[src/rtl/topk_distance_select_if.sv]
// Batch-in / drain-out handshake bundle for the top-K distance selector.
// The slave side is the selector, the master side is the producer/consumer.
interface topk_distance_select_if #(
    parameter int DISTANCE_SQ_BIT_WIDTH = 26,
    parameter int BATCH_SIZE = 16,
    parameter int K = 8,
    parameter type METADATA_TYPE = logic
);
    localparam int CW = $clog2(K + 1);

    logic                             in_valid;
    logic                             in_ready;
    logic [DISTANCE_SQ_BIT_WIDTH-1:0] distances_sq [0:BATCH_SIZE-1];
    METADATA_TYPE                     in_metadata [0:BATCH_SIZE-1];
    logic [BATCH_SIZE-1:0]            in_mask;
    logic                             flush;
    logic                             out_valid;
    logic                             out_ready;
    logic [DISTANCE_SQ_BIT_WIDTH-1:0] out_distance_sq;
    METADATA_TYPE                     out_metadata;
    logic                             out_last;
    logic [CW-1:0]                    count;

    modport slave (
        input  in_valid, distances_sq, in_metadata, in_mask,
        input  flush, out_ready,
        output in_ready, out_valid, out_distance_sq,
        output out_metadata, out_last, count
    );

    modport master (
        output in_valid, distances_sq, in_metadata, in_mask,
        output flush, out_ready,
        input  in_ready, out_valid, out_distance_sq,
        input  out_metadata, out_last, count
    );
endinterface

[src/rtl/topk_distance_select.sv]
// Streaming top-K selector: inserts one batch element per cycle into a
// sorted K-entry register list and drains it in ascending order.
module topk_distance_select #(
    parameter int DISTANCE_SQ_BIT_WIDTH = 26,
    parameter int BATCH_SIZE = 16,
    parameter int K = 8,
    parameter type METADATA_TYPE = logic
) (
    input logic clk,
    input logic rst,
    topk_distance_select_if.slave bus
);
    localparam int W  = DISTANCE_SQ_BIT_WIDTH;
    localparam int CW = $clog2(K + 1);
    localparam int IW = (K > 1) ? $clog2(K) : 1;
    localparam int BW = (BATCH_SIZE > 1) ? $clog2(BATCH_SIZE) : 1;

    typedef enum logic [1:0] {IDLE, INSERT, DRAIN} state_t;

    state_t                state;
    logic [W-1:0]          bat_dist [0:BATCH_SIZE-1];
    METADATA_TYPE          bat_meta [0:BATCH_SIZE-1];
    logic [BATCH_SIZE-1:0] bat_mask;
    logic [BW-1:0]         elem_idx;

    logic [W-1:0]          ent_dist [0:K-1];
    METADATA_TYPE          ent_meta [0:K-1];
    logic [K-1:0]          ent_valid;
    logic [CW-1:0]         cnt;
    logic [IW-1:0]         rd_idx;
    logic                  out_valid_q;

    logic [W-1:0]          cur_dist;
    METADATA_TYPE          cur_meta;
    logic                  cur_live;
    logic [K-1:0]          lt;
    logic [K-1:0]          lt_prev;
    logic [W-1:0]          shf_dist [0:K-1];
    METADATA_TYPE          shf_meta [0:K-1];
    logic [K-1:0]          shf_valid;
    logic [W-1:0]          nxt_dist [0:K-1];
    METADATA_TYPE          nxt_meta [0:K-1];
    logic [K-1:0]          nxt_valid;
    logic                  take;
    logic                  last_elem;
    logic                  last_rd;

    // The list is sorted with valid entries first, so lt is monotone and
    // the insert slot is the first set bit of lt.
    always_comb begin
        cur_dist     = bat_dist[elem_idx];
        cur_meta     = bat_meta[elem_idx];
        cur_live     = bat_mask[elem_idx];
        lt           = '0;
        lt_prev      = '0;
        shf_valid    = '0;
        shf_dist[0]  = cur_dist;
        shf_meta[0]  = cur_meta;
        shf_valid[0] = 1'b1;
        for (int j = 0; j < K; j++) begin
            lt[j] = !ent_valid[j] || (cur_dist < ent_dist[j]);
        end
        for (int j = 1; j < K; j++) begin
            lt_prev[j]   = lt[j-1];
            shf_dist[j]  = ent_dist[j-1];
            shf_meta[j]  = ent_meta[j-1];
            shf_valid[j] = ent_valid[j-1];
        end
        for (int j = 0; j < K; j++) begin
            nxt_dist[j]  = ent_dist[j];
            nxt_meta[j]  = ent_meta[j];
            nxt_valid[j] = ent_valid[j];
            if (lt[j]) begin
                nxt_dist[j]  = lt_prev[j] ? shf_dist[j] : cur_dist;
                nxt_meta[j]  = lt_prev[j] ? shf_meta[j] : cur_meta;
                nxt_valid[j] = lt_prev[j] ? shf_valid[j] : 1'b1;
            end
        end
        take      = cur_live && (|lt);
        last_elem = (elem_idx == BW'(BATCH_SIZE - 1));
        last_rd   = ((CW'(rd_idx) + CW'(1)) == cnt);
    end

    always_ff @(posedge clk) begin
        if (rst) begin
            state       <= IDLE;
            ent_valid   <= '0;
            cnt         <= '0;
            rd_idx      <= '0;
            elem_idx    <= '0;
            out_valid_q <= 1'b0;
        end else begin
            unique case (state)
                IDLE: begin
                    if (bus.in_valid) begin
                        bat_dist <= bus.distances_sq;
                        bat_meta <= bus.in_metadata;
                        bat_mask <= bus.in_mask;
                        elem_idx <= '0;
                        state    <= INSERT;
                    end else if (bus.flush && (cnt != '0)) begin
                        rd_idx      <= '0;
                        out_valid_q <= 1'b1;
                        state       <= DRAIN;
                    end
                end
                INSERT: begin
                    if (take) begin
                        ent_dist  <= nxt_dist;
                        ent_meta  <= nxt_meta;
                        ent_valid <= nxt_valid;
                        if (cnt != CW'(K)) cnt <= cnt + CW'(1);
                    end
                    if (last_elem) state <= IDLE;
                    else elem_idx <= elem_idx + BW'(1);
                end
                DRAIN: begin
                    if (bus.out_ready) begin
                        if (last_rd) begin
                            ent_valid   <= '0;
                            cnt         <= '0;
                            out_valid_q <= 1'b0;
                            state       <= IDLE;
                        end else begin
                            rd_idx <= rd_idx + IW'(1);
                        end
                    end
                end
                default: state <= IDLE;
            endcase
        end
    end

    assign bus.in_ready        = (state == IDLE) && !rst;
    assign bus.out_valid       = out_valid_q;
    assign bus.out_distance_sq = ent_dist[rd_idx];
    assign bus.out_metadata    = ent_meta[rd_idx];
    assign bus.out_last        = out_valid_q && last_rd;
    assign bus.count           = cnt;
endmodule

[src/flat_wrapper.sv]
// flat-port wrapper written by rule: the top's interface ports become plain ports
module topk_distance_select_flat 
#(
    parameter int DISTANCE_SQ_BIT_WIDTH = 26,
    parameter int BATCH_SIZE = 16,
    parameter int K = 8,
    parameter type METADATA_TYPE = logic
)
  (clk, rst, bus_in_valid, bus_distances_sq, bus_in_metadata, bus_in_mask, bus_flush, bus_out_ready, bus_in_ready, bus_out_valid, bus_out_distance_sq, bus_out_metadata, bus_out_last, bus_count);
  topk_distance_select_if #(.DISTANCE_SQ_BIT_WIDTH(DISTANCE_SQ_BIT_WIDTH), .BATCH_SIZE(BATCH_SIZE), .K(K), .METADATA_TYPE(METADATA_TYPE)) bus_i ();
  input logic clk;
  input logic rst;
  input wire logic [$bits(bus_i.in_valid)-1:0] bus_in_valid;
  input wire logic [$bits(bus_i.distances_sq)-1:0] bus_distances_sq;
  input wire logic [$bits(bus_i.in_metadata)-1:0] bus_in_metadata;
  input wire logic [$bits(bus_i.in_mask)-1:0] bus_in_mask;
  input wire logic [$bits(bus_i.flush)-1:0] bus_flush;
  input wire logic [$bits(bus_i.out_ready)-1:0] bus_out_ready;
  output wire logic [$bits(bus_i.in_ready)-1:0] bus_in_ready;
  output wire logic [$bits(bus_i.out_valid)-1:0] bus_out_valid;
  output wire logic [$bits(bus_i.out_distance_sq)-1:0] bus_out_distance_sq;
  output wire logic [$bits(bus_i.out_metadata)-1:0] bus_out_metadata;
  output wire logic [$bits(bus_i.out_last)-1:0] bus_out_last;
  output wire logic [$bits(bus_i.count)-1:0] bus_count;
  assign bus_i.in_valid = bus_in_valid;
  assign bus_i.distances_sq = {>>{bus_distances_sq}};
  assign bus_i.in_metadata = {>>{bus_in_metadata}};
  assign bus_i.in_mask = bus_in_mask;
  assign bus_i.flush = bus_flush;
  assign bus_i.out_ready = bus_out_ready;
  assign bus_in_ready = bus_i.in_ready;
  assign bus_out_valid = bus_i.out_valid;
  assign bus_out_distance_sq = bus_i.out_distance_sq;
  assign bus_out_metadata = bus_i.out_metadata;
  assign bus_out_last = bus_i.out_last;
  assign bus_count = bus_i.count;
  topk_distance_select #(.DISTANCE_SQ_BIT_WIDTH(DISTANCE_SQ_BIT_WIDTH), .BATCH_SIZE(BATCH_SIZE), .K(K), .METADATA_TYPE(METADATA_TYPE)) u_core (.clk(clk), .rst(rst), .bus(bus_i));
endmodule
[config.mk]
export PLATFORM = ihp-sg13g2
export DESIGN_NAME = topk_distance_select_flat
export DESIGN_NICKNAME = d
export VERILOG_FILES = /design/src/rtl/topk_distance_select_if.sv /design/src/rtl/topk_distance_select.sv /design/src/flat_wrapper.sv
export SDC_FILE = /design/constraint.sdc
export NUM_CORES = 1
export LEC_CHECK = 0
export ABC_CLOCK_PERIOD_IN_PS = 3400
export BUFFER_PORTS_ARGS = -buffer_cell sg13g2_buf_2
export CAP_MARGIN = 15
export CORE_ASPECT_RATIO = 1.2
export CORE_UTILIZATION = 59
export CTS_CLUSTER_DIAMETER = 30
export DETAILED_ROUTE_END_ITERATION = 10
export GPL_TIMING_DRIVEN = 0
export PLACE_DENSITY = 0.94
export SETUP_SLACK_MARGIN = 0.3
export SLEW_MARGIN = 10
export SYNTH_ARGS = -nofsm -noshare
export SYNTH_HDL_FRONTEND = slang
export SYNTH_SLANG_ARGS = --single-unit
[constraint.sdc]
create_clock -name clk -period 3.4 [get_ports clk]
set_clock_uncertainty 0.05 [all_clocks]
set_input_delay 0 -clock clk [delete_from_list [all_inputs] [get_ports clk]]
set_output_delay 0 -clock clk [all_outputs]
set_load 0.05 [all_outputs]
==> impl_metrics.csv, run 1 <==
group,metric,value,unit
outcome,status,"did not finish",
outcome,lastStage,"4_1_cts",
outcome,stop_error,"[ERROR DPL-0033] detailed placement checks failed during check placement.",
logic_synthesis,syn_area,0.07236,mm2
logic_synthesis,synthTopCellsByArea,"dfrbpq_1, mux2_1, mux4_1",
floorplanning,initial_core_util,59.38,%
cts,cts_resized,834,
logic_synthesis,synth_ff_type,"dfrbpq_1",
cts,cts_setup_buffers,177,
logic_synthesis,syn_avg_cell_area,19.81,um2
logic_synthesis,syn_inst,3653,
logic_synthesis,yosysTopAreaCell,"dfrbpq_1",
cts,cts_root_buf,"buf_16",
logic_synthesis,synth_seq_area_share,46.44,%
placed_design,placed_area,0.08349,mm2
logic_synthesis,yosys_warnings,1,
logic_synthesis,synth-seq-cells,686,
placed_design,placed_cells,5065,
logic_synthesis,yosysUniqueCellTypes,43,
cts,hold_buffers,467,
placed_design,gp_congestion,0.6841,
placed_design,dpl.hpwl,192.9,mm
floorplanning,die_h,418.6,um
cts,cts_sinks,686,
cts,cts_max_level,5,
cts,cts_buffers,194,
floorplanning,ios,487,
placed_design,io_buffers,484,
floorplanning,die_x,354.7,um
logic_synthesis,yosysTopAreaCellShare,46.44,%
floorplanning,placementRows,101,
cts,cts_buffer_depth,4,
-- through the flow --
step	hold WS (ns)	setup WS, ns
floorplan	0.03650	0.7368
global placement	0.1387	-0.4032
detailed placement	0.1398	-2.125
-- cell usage after synthesis, types with 17 or more instances --
| cell type | instances |
|---|---|
| buf_2 | 85 |
| nor2b_1 | 33 |
| o21ai_1 | 312 |
| xor2_1 | 18 |
| a221oi_1 | 46 |
| buf_16 | 17 |
| nor2_1 | 185 |
| and4_1 | 19 |
| buf_1 | 253 |
| xnor2_1 | 64 |
| and2_1 | 19 |
| buf_4 | 49 |
| nand4_1 | 23 |
| inv_1 | 120 |
| nand3_1 | 65 |
| mux2_1 | 734 |
| a22oi_1 | 54 |
| a21oi_1 | 183 |
| mux4_1 | 146 |
| buf_8 | 38 |
| nand2_1 | 291 |
| nor3_1 | 35 |
| a21o_1 | 29 |
| dfrbpq_1 | 686 |
| nand2b_1 | 67 |
-- cell families after synthesis --
group / share of synthesized area [%]
buffers and inverters: 7.984
muxes: 26.09
xor gates and xnor gates: 1.645
AOI/OAI and AO/OA: 8.568
and+or+nand+nor: 9.255
other: 0.01003
DFF: 46.44
==> run 2: changes to the inputs <==
--- a/config.mk
+++ b/config.mk
@@ -8,13 +8,10 @@
 export ABC_CLOCK_PERIOD_IN_PS = 3400
 export BUFFER_PORTS_ARGS = -buffer_cell sg13g2_buf_2
 export CAP_MARGIN = 15
-export CORE_ASPECT_RATIO = 1.2
-export CORE_UTILIZATION = 59
-export CTS_CLUSTER_DIAMETER = 30
+export CORE_UTILIZATION = 40
 export DETAILED_ROUTE_END_ITERATION = 10
 export GPL_TIMING_DRIVEN = 0
-export PLACE_DENSITY = 0.94
-export SETUP_SLACK_MARGIN = 0.3
+export PLACE_DENSITY_LB_ADDON = 0.15
 export SLEW_MARGIN = 10
 export SYNTH_ARGS = -nofsm -noshare
 export SYNTH_HDL_FRONTEND = slang
==> run 2 against run 1 <==
  * Area after synthesis did not move
  * Synthesized cell count unchanged
  * The flow now finishes, with violations (fanout limit, setup timing)
==> impl_metrics.csv, run 2 <==
group,metric,value,unit
outcome,status,"finished, violations left",
outcome,violations,"fanout limit, setup timing",
timing,hold_ws,0.1442,ns
critical_path,cp-start-kind,"flip-flop",
placed_design,gp_congestion,0.5796,
final_layout,final_nets,6381,
detailed_routing,drt_iter0_markers,3415,
cts,cts_sinks,686,
critical_path,critPathArrivalTime,3.86,ns
pwr,peakVddDrop,7.510,mV
grt,antenna_found_initial,2,
timing,max-slew-margin-rel,75.72,%
detailed_routing,postRouteAntennaNets,0,
timing,setup_viol,121,
critical_path,required,3.59,ns
final_layout,antenna_cells,0,
detailed_routing,drc,0,
logic_synthesis,synth-seq-cells,686,
placed_design,dpl.hpwl,200.7,mm
critical_path,critPathMaxFanout,7,
final_layout,largest_register,"u_core.bat_dist",
timing,finalHoldViolCount,0,
flow_run,max-cap-violations,0,
timing,worst-slew-pin-transition,0.6087,ns
worst_hold_path,hold_start,"bus_distances_sq[201]",
timing,setup-tns-final,-14.35,ns
logic_synthesis,yosys_warnings,1,
final_layout,largest_register_ffs,416,
cts,cts_buffers,103,
critical_path,crit_start,"u_core.elem_idx[2]",
grt,grtUsageTotal,15.41,%
critical_path,timing.rr.start,"u_core.elem_idx[2]",
logic_synthesis,yosysTopAreaCellShare,46.44,%
detailed_routing,drt-total-wl,261.7,mm
grt,grt_pass1_wl,347.8,mm
detailed_routing,wire_per_inst,44.08,um
logic_synthesis,synth_most_common_cell,"mux2_1",
logic_synthesis,yosysTopAreaCell,"dfrbpq_1",
final_layout,areaGrowthSynthToFinish,45.70,%
floorplanning,tap_cells,0,
critical_path,slowest_delay,0.37,ns
cts,cts_root_buf,"buf_16",
placed_design,placed_area,0.08349,mm2
placed_design,io_buffers,484,
logic_synthesis,synth_ff_type,"dfrbpq_1",
cts,clk_latency,0.37,ns
logic_synthesis,syn_inst,3653,
timing,drv_fanout,1,
timing,period_share,107.9,%
cts,cts_max_level,4,
detailed_routing,via_count,37407,
timing,slew_violations,0,
grt,gr-total-overflow,0,
cts,cts_tree,"done",
floorplanning,die-area,0.2119,mm2
final_layout,fillers,8764,
final_layout,final_cell_mix,"mux2_1, tiehi, dfrbpq_1",
critical_path,critical_path_class,"reg -> reg",
logic_synthesis,syn_area,0.07236,mm2
detailed_routing,vias_per_cell,6.301,
timing,rsz0062_at_grt,"yes",
final_layout,stdcell_area,0.1054,mm2
detailed_routing,dr.pass1.iters,5,
pwr,p_per_area,306.5,mW/mm2
final_layout,finish.utilization,58.62,%
timing,finalCriticalPeriod,3.670,ns
timing,timing.fmax,0.2725,GHz
critical_path,critPathMostFrequentCell,"buf_16",
worst_hold_path,hold_path_class,"in -> reg",
floorplanning,core_area,0.1798,mm2
cts,cts_buffer_depth,3,
final_layout,final_common_cell,"mux2_1",
floorplanning,die_x,460.3,um
timing,worst_slack,-0.2701,ns
logic_synthesis,synthTopCellsByArea,"dfrbpq_1, mux2_1, mux4_1",
critical_path,crit_path_end_kind,"flip-flop",
floorplanning,die_h,460.3,um
logic_synthesis,synthTopCellsByCount,"mux2_1, dfrbpq_1, o21ai_1",
floorplanning,initial_core_util,40.24,%
floorplanning,placementRows,112,
grt,grt_max_degree,17,
floorplanning,ios,487,
logic_synthesis,synth_seq_area_share,46.44,%
logic_synthesis,syn_avg_cell_area,19.81,um2
pwr,power.leakage,5713,nW
logic_synthesis,yosysUniqueCellTypes,43,
critical_path,crit_slowest_cell,"a22oi_1",
final_layout,reg.largest.list,"u_core.bat_dist: 416 flops, u_core.ent_dist: 208 flops",
final_layout,layout-drive-gt1-share,19.79,%
cts,clk_pin_slew,0.03,ns
grt,grt_pass1_vias,36591,
==> run 2: cell counts after synthesis <==
Identical to the previous run, type by type.
==> run 2: kinds of logic after synthesis <==
group	after synthesis	synth area share [%]
flip-flops	686	46.44
multiplexers	880	26.09
AND/OR/NAND/NOR	797	9.255
buffers and inverters	577	7.984
other	1	0.01003
AO/OA/AOI/OAI	630	8.568
XOR/XNOR	82	1.645
==> run 2: power breakdown <==
group / internal (mW) / switching [mW] / total, mW
sequential: 13.9 / 0.760 / 14.6
combinational: 4.83 / 5.35 / 10.2
clock: 4.82 / 2.66 / 7.49
==> run 2: metrics by stage <==
step | setup slack, ns | total power [mW] | std cells
finish | -0.2701 | 32.32 | 5937
detailed placement | -2.296 | 23.20 | 5065
CTS | -0.4313 | 31.33 | 5806
global route | -0.3490 | 33.32 | 5937
global placement | -0.6611 | 22.87 | 4822
floorplan | 0.7368 | 20.34 | 4338
==> run 2: what timing repair did <==
| item | in CTS | in global routing |
|---|---|---|
| hold buffers | 531 | 15 |
| setup endpoints to repair | 229 | 227 |
| setup buffers | 105 | 150 |
| pin swaps | 48 | 91 |
| resized for setup | 466 | 370 |
| hold endpoints to repair | 458 | 15 |
==> run 2: area by class of cell <==
| class | count | area (um2) | area share (%) |
|---|---|---|---|
| clock inverter | 1 | 7.258 | 0.006884 |
| clock buffer | 113 | 5126 | 4.862 |
| sequential | 686 | 33610 | 31.88 |
| tie | 686 | 4979 | 4.722 |
| inverter | 135 | 802.0 | 0.7607 |
| timing repair buffer | 1498 | 21250 | 20.16 |
| multi-input combinational | 2389 | 33420 | 31.70 |
| buffer | 429 | 6231 | 5.910 |
==> run 2: final timing paths <==
| check | endpoint | slack (ns) | cells after the start |
|---|---|---|---|
| setup / recovery | u_core.ent_valid[1] | -0.27 | 26 |
| hold / removal | u_core.bat_dist[201] | 0.14 | 3 |
| hold reg to reg | u_core.ent_dist[170] | 0.25 | 2 |
| setup reg to reg | u_core.ent_valid[1] | -0.27 | 26 |
==> run 2: worst max-delay path, delay by kind of cell (launching register included) <==
| kind | cells | cell delay (ns) |
|---|---|---|
| DFF | 1 | 0.23 |
| muxes | 2 | 0.35 |
| AOI/OAI and AO/OA | 7 | 1.38 |
| and+or+nand+nor | 4 | 0.42 |
| buffers and inverters | 13 | 1.10 |
==> run 2: metal layers <==
metal | vias up | global-route usage (%) | wire (um)
Metal3 | 1959 | 25.35 | 116500
Metal5 | - | 0.2379 | 1427
Metal2 | 17903 | 35.77 | 124500
Metal1 | 17457 | - | -
Metal4 | 88 | 1.207 | 19220
Note: power is estimated with default switching activity, not from simulation.
==> run 3: changes to the inputs <==
--- a/config.mk
+++ b/config.mk
@@ -8,6 +8,7 @@
 export ABC_CLOCK_PERIOD_IN_PS = 3400
 export BUFFER_PORTS_ARGS = -buffer_cell sg13g2_buf_2
 export CAP_MARGIN = 15
+export CORE_MARGIN = 30
 export CORE_UTILIZATION = 40
 export DETAILED_ROUTE_END_ITERATION = 10
 export GPL_TIMING_DRIVEN = 0
==> run 3 against run 2 <==
  * The flow still finishes with violations (fanout limit, setup timing)
  * Cell area about the same
  * Count of clock-buffer cells in the layout unchanged
  * Die area up 11%
  * Final cell count down 0.98%
  * First-iteration DRC count down 4.0%
  * Flip-flop and latch count unchanged
  * Utilization about the same
  * Sequential power about the same
  * Critical path depth down 5
  * Sequential share of layout area about the same
  * Highest routed layer unchanged
==> impl_metrics.csv, run 3 (synthesis gave the netlist of run 2 again) <==
group,metric,value,unit
timing,worst-slew-pin-transition,0.6248,ns
cts,cts_buffer_depth,3,
placed_design,dpl.hpwl,206.4,mm
critical_path,required,3.59,ns
detailed_routing,wire_per_inst,45.94,um
final_layout,areaGrowthSynthToFinish,45.61,%
worst_hold_path,hold_path_class,"in -> reg",
timing,hold_ws,0.1376,ns
critical_path,cp-start-kind,"flip-flop",
detailed_routing,dr.pass1.iters,7,
timing,period_share,109.1,%
final_layout,stdcell_area,0.1054,mm2
grt,grt_use_metal2,33.55,%
placed_design,gp_congestion,0.5835,
floorplanning,placementRows,112,
timing,rsz0062_at_grt,"yes",
cts,cts_buffers,103,
pwr,switching_power,8.800,mW
grt,use_metal3,23.27,%
grt,grtUsageTotal,14.34,%
floorplanning,die_h,485.3,um
final_layout,final_cell_mix,"mux2_1, tiehi, dfrbpq_1",
placed_design,io_buffers,484,
timing,max-slew-margin-rel,75.08,%
detailed_routing,postRouteAntennaNets,0,
floorplanning,initial_core_util,40.24,%
pwr,power_frac_seq,45.4,%
pwr,sw_frac_of_total,27.26,%
critical_path,r2r_end,"u_core.ent_valid[1]",
pwr,power_frac_clock,23.2,%
worst_hold_path,hold_start,"bus_distances_sq[400]",
final_layout,final_common_cell,"mux2_1",
cts,cts_sinks,686,
grt,grt_pass1_vias,36827,
grt,antenna_found_initial,2,
cts,clk_latency,0.37,ns
timing,slew_violations,0,
timing,timing.fmax,0.2696,GHz
final_layout,reg.largest.list,"u_core.bat_dist: 416 flops, u_core.ent_dist: 208 flops",
pwr,power.leakage,5729,nW
detailed_routing,vias_per_cell,6.385,
floorplanning,ios,487,
floorplanning,tap_cells,0,
pwr,p_per_area,306.3,mW/mm2
outcome,status,"finished, violations left",
final_layout,antenna_cells,0,
final_layout,largest_register,"u_core.bat_dist",
critical_path,r2r_setup_slack,-0.31,ns
detailed_routing,drc,0,
flow_run,max-cap-violations,0,
timing,setup_viol,169,
grt,gr-total-overflow,0,
detailed_routing,drt-total-wl,270.1,mm
critical_path,critical_path_class,"reg -> reg",
final_layout,layout-drive-gt1-share,20.65,%
floorplanning,die-area,0.2355,mm2
cts,cts_tree,"done",
cts,cts_root_buf,"buf_16",
pwr,peakVddDrop,7.323,mV
critical_path,critPathArrivalTime,3.90,ns
worst_hold_path,worstHoldPathCells,3,
detailed_routing,via_count,37540,
grt,grt_pass1_wl,358.8,mm
timing,finalHoldViolCount,0,
pwr,power,32.28,mW
critical_path,critPathMaxFanout,8,
pwr,p_int,23.47,mW
final_layout,fillers,8802,
floorplanning,die_x,485.3,um
grt,grt_max_degree,17,
final_layout,final_nets,6323,
critical_path,crit_path_end_kind,"flip-flop",
floorplanning,core_area,0.1798,mm2
timing,drv_fanout,1,
worst_hold_path,worstHoldEndpoint,"u_core.bat_dist[400]",
grt,globalRoute.busiestLayer,"Metal2",
critical_path,timing.rr.start,"u_core.elem_idx[1]",
placed_design,placed_area,0.08349,mm2
timing,worst_slack,-0.3096,ns
outcome,violations,"fanout limit, setup timing",
timing,finalCriticalPeriod,3.710,ns
pwr,combPwrFrac,31.5,%
detailed_routing,drt_iter0_markers,3279,
critical_path,rr_worst_depth,21,
cts,cts_max_level,4,
grt,grt_use_metal4,1.229,%
cts,clk_pin_slew,0.03,ns
final_layout,largest_register_ffs,416,
## run 3: worst max path at each step
stage,cells after the start,slack (ns),to,from
finish,21,-0.31,u_core.ent_valid[1],u_core.elem_idx[1]
global route,23,-0.39,u_core.ent_valid[1],u_core.elem_idx[2]
CTS,26,-0.20,u_core.ent_valid[1],u_core.elem_idx[2]
detailed placement,25,-2.35,u_core.ent_dist[117],u_core.elem_idx[2]
global placement,19,-0.68,u_core.ent_dist[144],u_core.elem_idx[2]
floorplan,19,0.74,u_core.ent_valid[3],u_core.elem_idx[1]
## run 3: routing by layer
metal	part of all wire, %	vias to the layer above	wire length (um)
Metal5	0.99	-	2682
Metal4	7.3	136	19630
Metal3	44	2024	120000
Metal2	47	18031	127800
Metal1	-	17349	-
## run 3: cell type report
cell class                      count  area [um2]  area share, %
Buffer                            424        6216          5.900
Sequential cell                   686       33610          31.90
Clock inverter                      1       7.258       0.006888
Timing Repair Buffer             1445       21100          20.03
Tie cell                          686        4979          4.725
Inverter                          135       809.2         0.7680
Multi-Input combinational cell   2389       33520          31.81
Clock buffer                      113        5126          4.865
## run 3: power by group through the flow
| stage | combinational, mW | sequential, mW | clock [mW] |
|---|---|---|---|
| floorplan | 5.92 | 14.4 | 0 |
| finish | 10.2 | 14.6 | 7.48 |
| CTS | 9.51 | 14.6 | 7.45 |
| detailed placement | 8.55 | 14.7 | 0 |
| global placement | 8.25 | 14.6 | 0 |
| global route | 10.8 | 14.8 | 7.75 |
## run 3: what timing repair did
action,4_1_cts,5_1_grt
setup buffers,162,116
cloned,0,0
hold endpoints to repair,459,1
endpoints found under the setup margin,228,222
hold buffers,467,1
pin swaps,87,102
resized for setup,698,224
## run 3: worst max-delay path: stages, from the launching register on
cell	delay [ns]
dfrbpq_2	0.20
buf_16	0.09
buf_16	0.07
buf_16	0.08
buf_16	0.08
buf_16	0.09
mux4_1	0.26
mux2_2	0.23
buf_8	0.11
buf_16	0.07
nand2_2	0.07
nand3_1	0.32
nor4_2	0.29
o21ai_1	0.27
a221oi_1	0.28
a221oi_1	0.15
buf_2	0.16
and4_2	0.14
a21o_2	0.18
buf_16	0.09
a21o_2	0.17
mux2_1	0.14
## run 3: metrics by stage
stage | worst slack [ns] | setup TNS, ns | util, % | instances
floorplan | 0.7368 | 0 | - | 4338
global placement | -0.6812 | -61.77 | 45.44 | 4822
detailed placement | -2.355 | -418.58 | 46.42 | 5065
CTS | -0.2030 | -7.220 | 57.04 | 5790
global route | -0.3892 | -46.78 | 58.59 | 5879
finish | -0.3096 | -26.49 | 58.59 | 5879
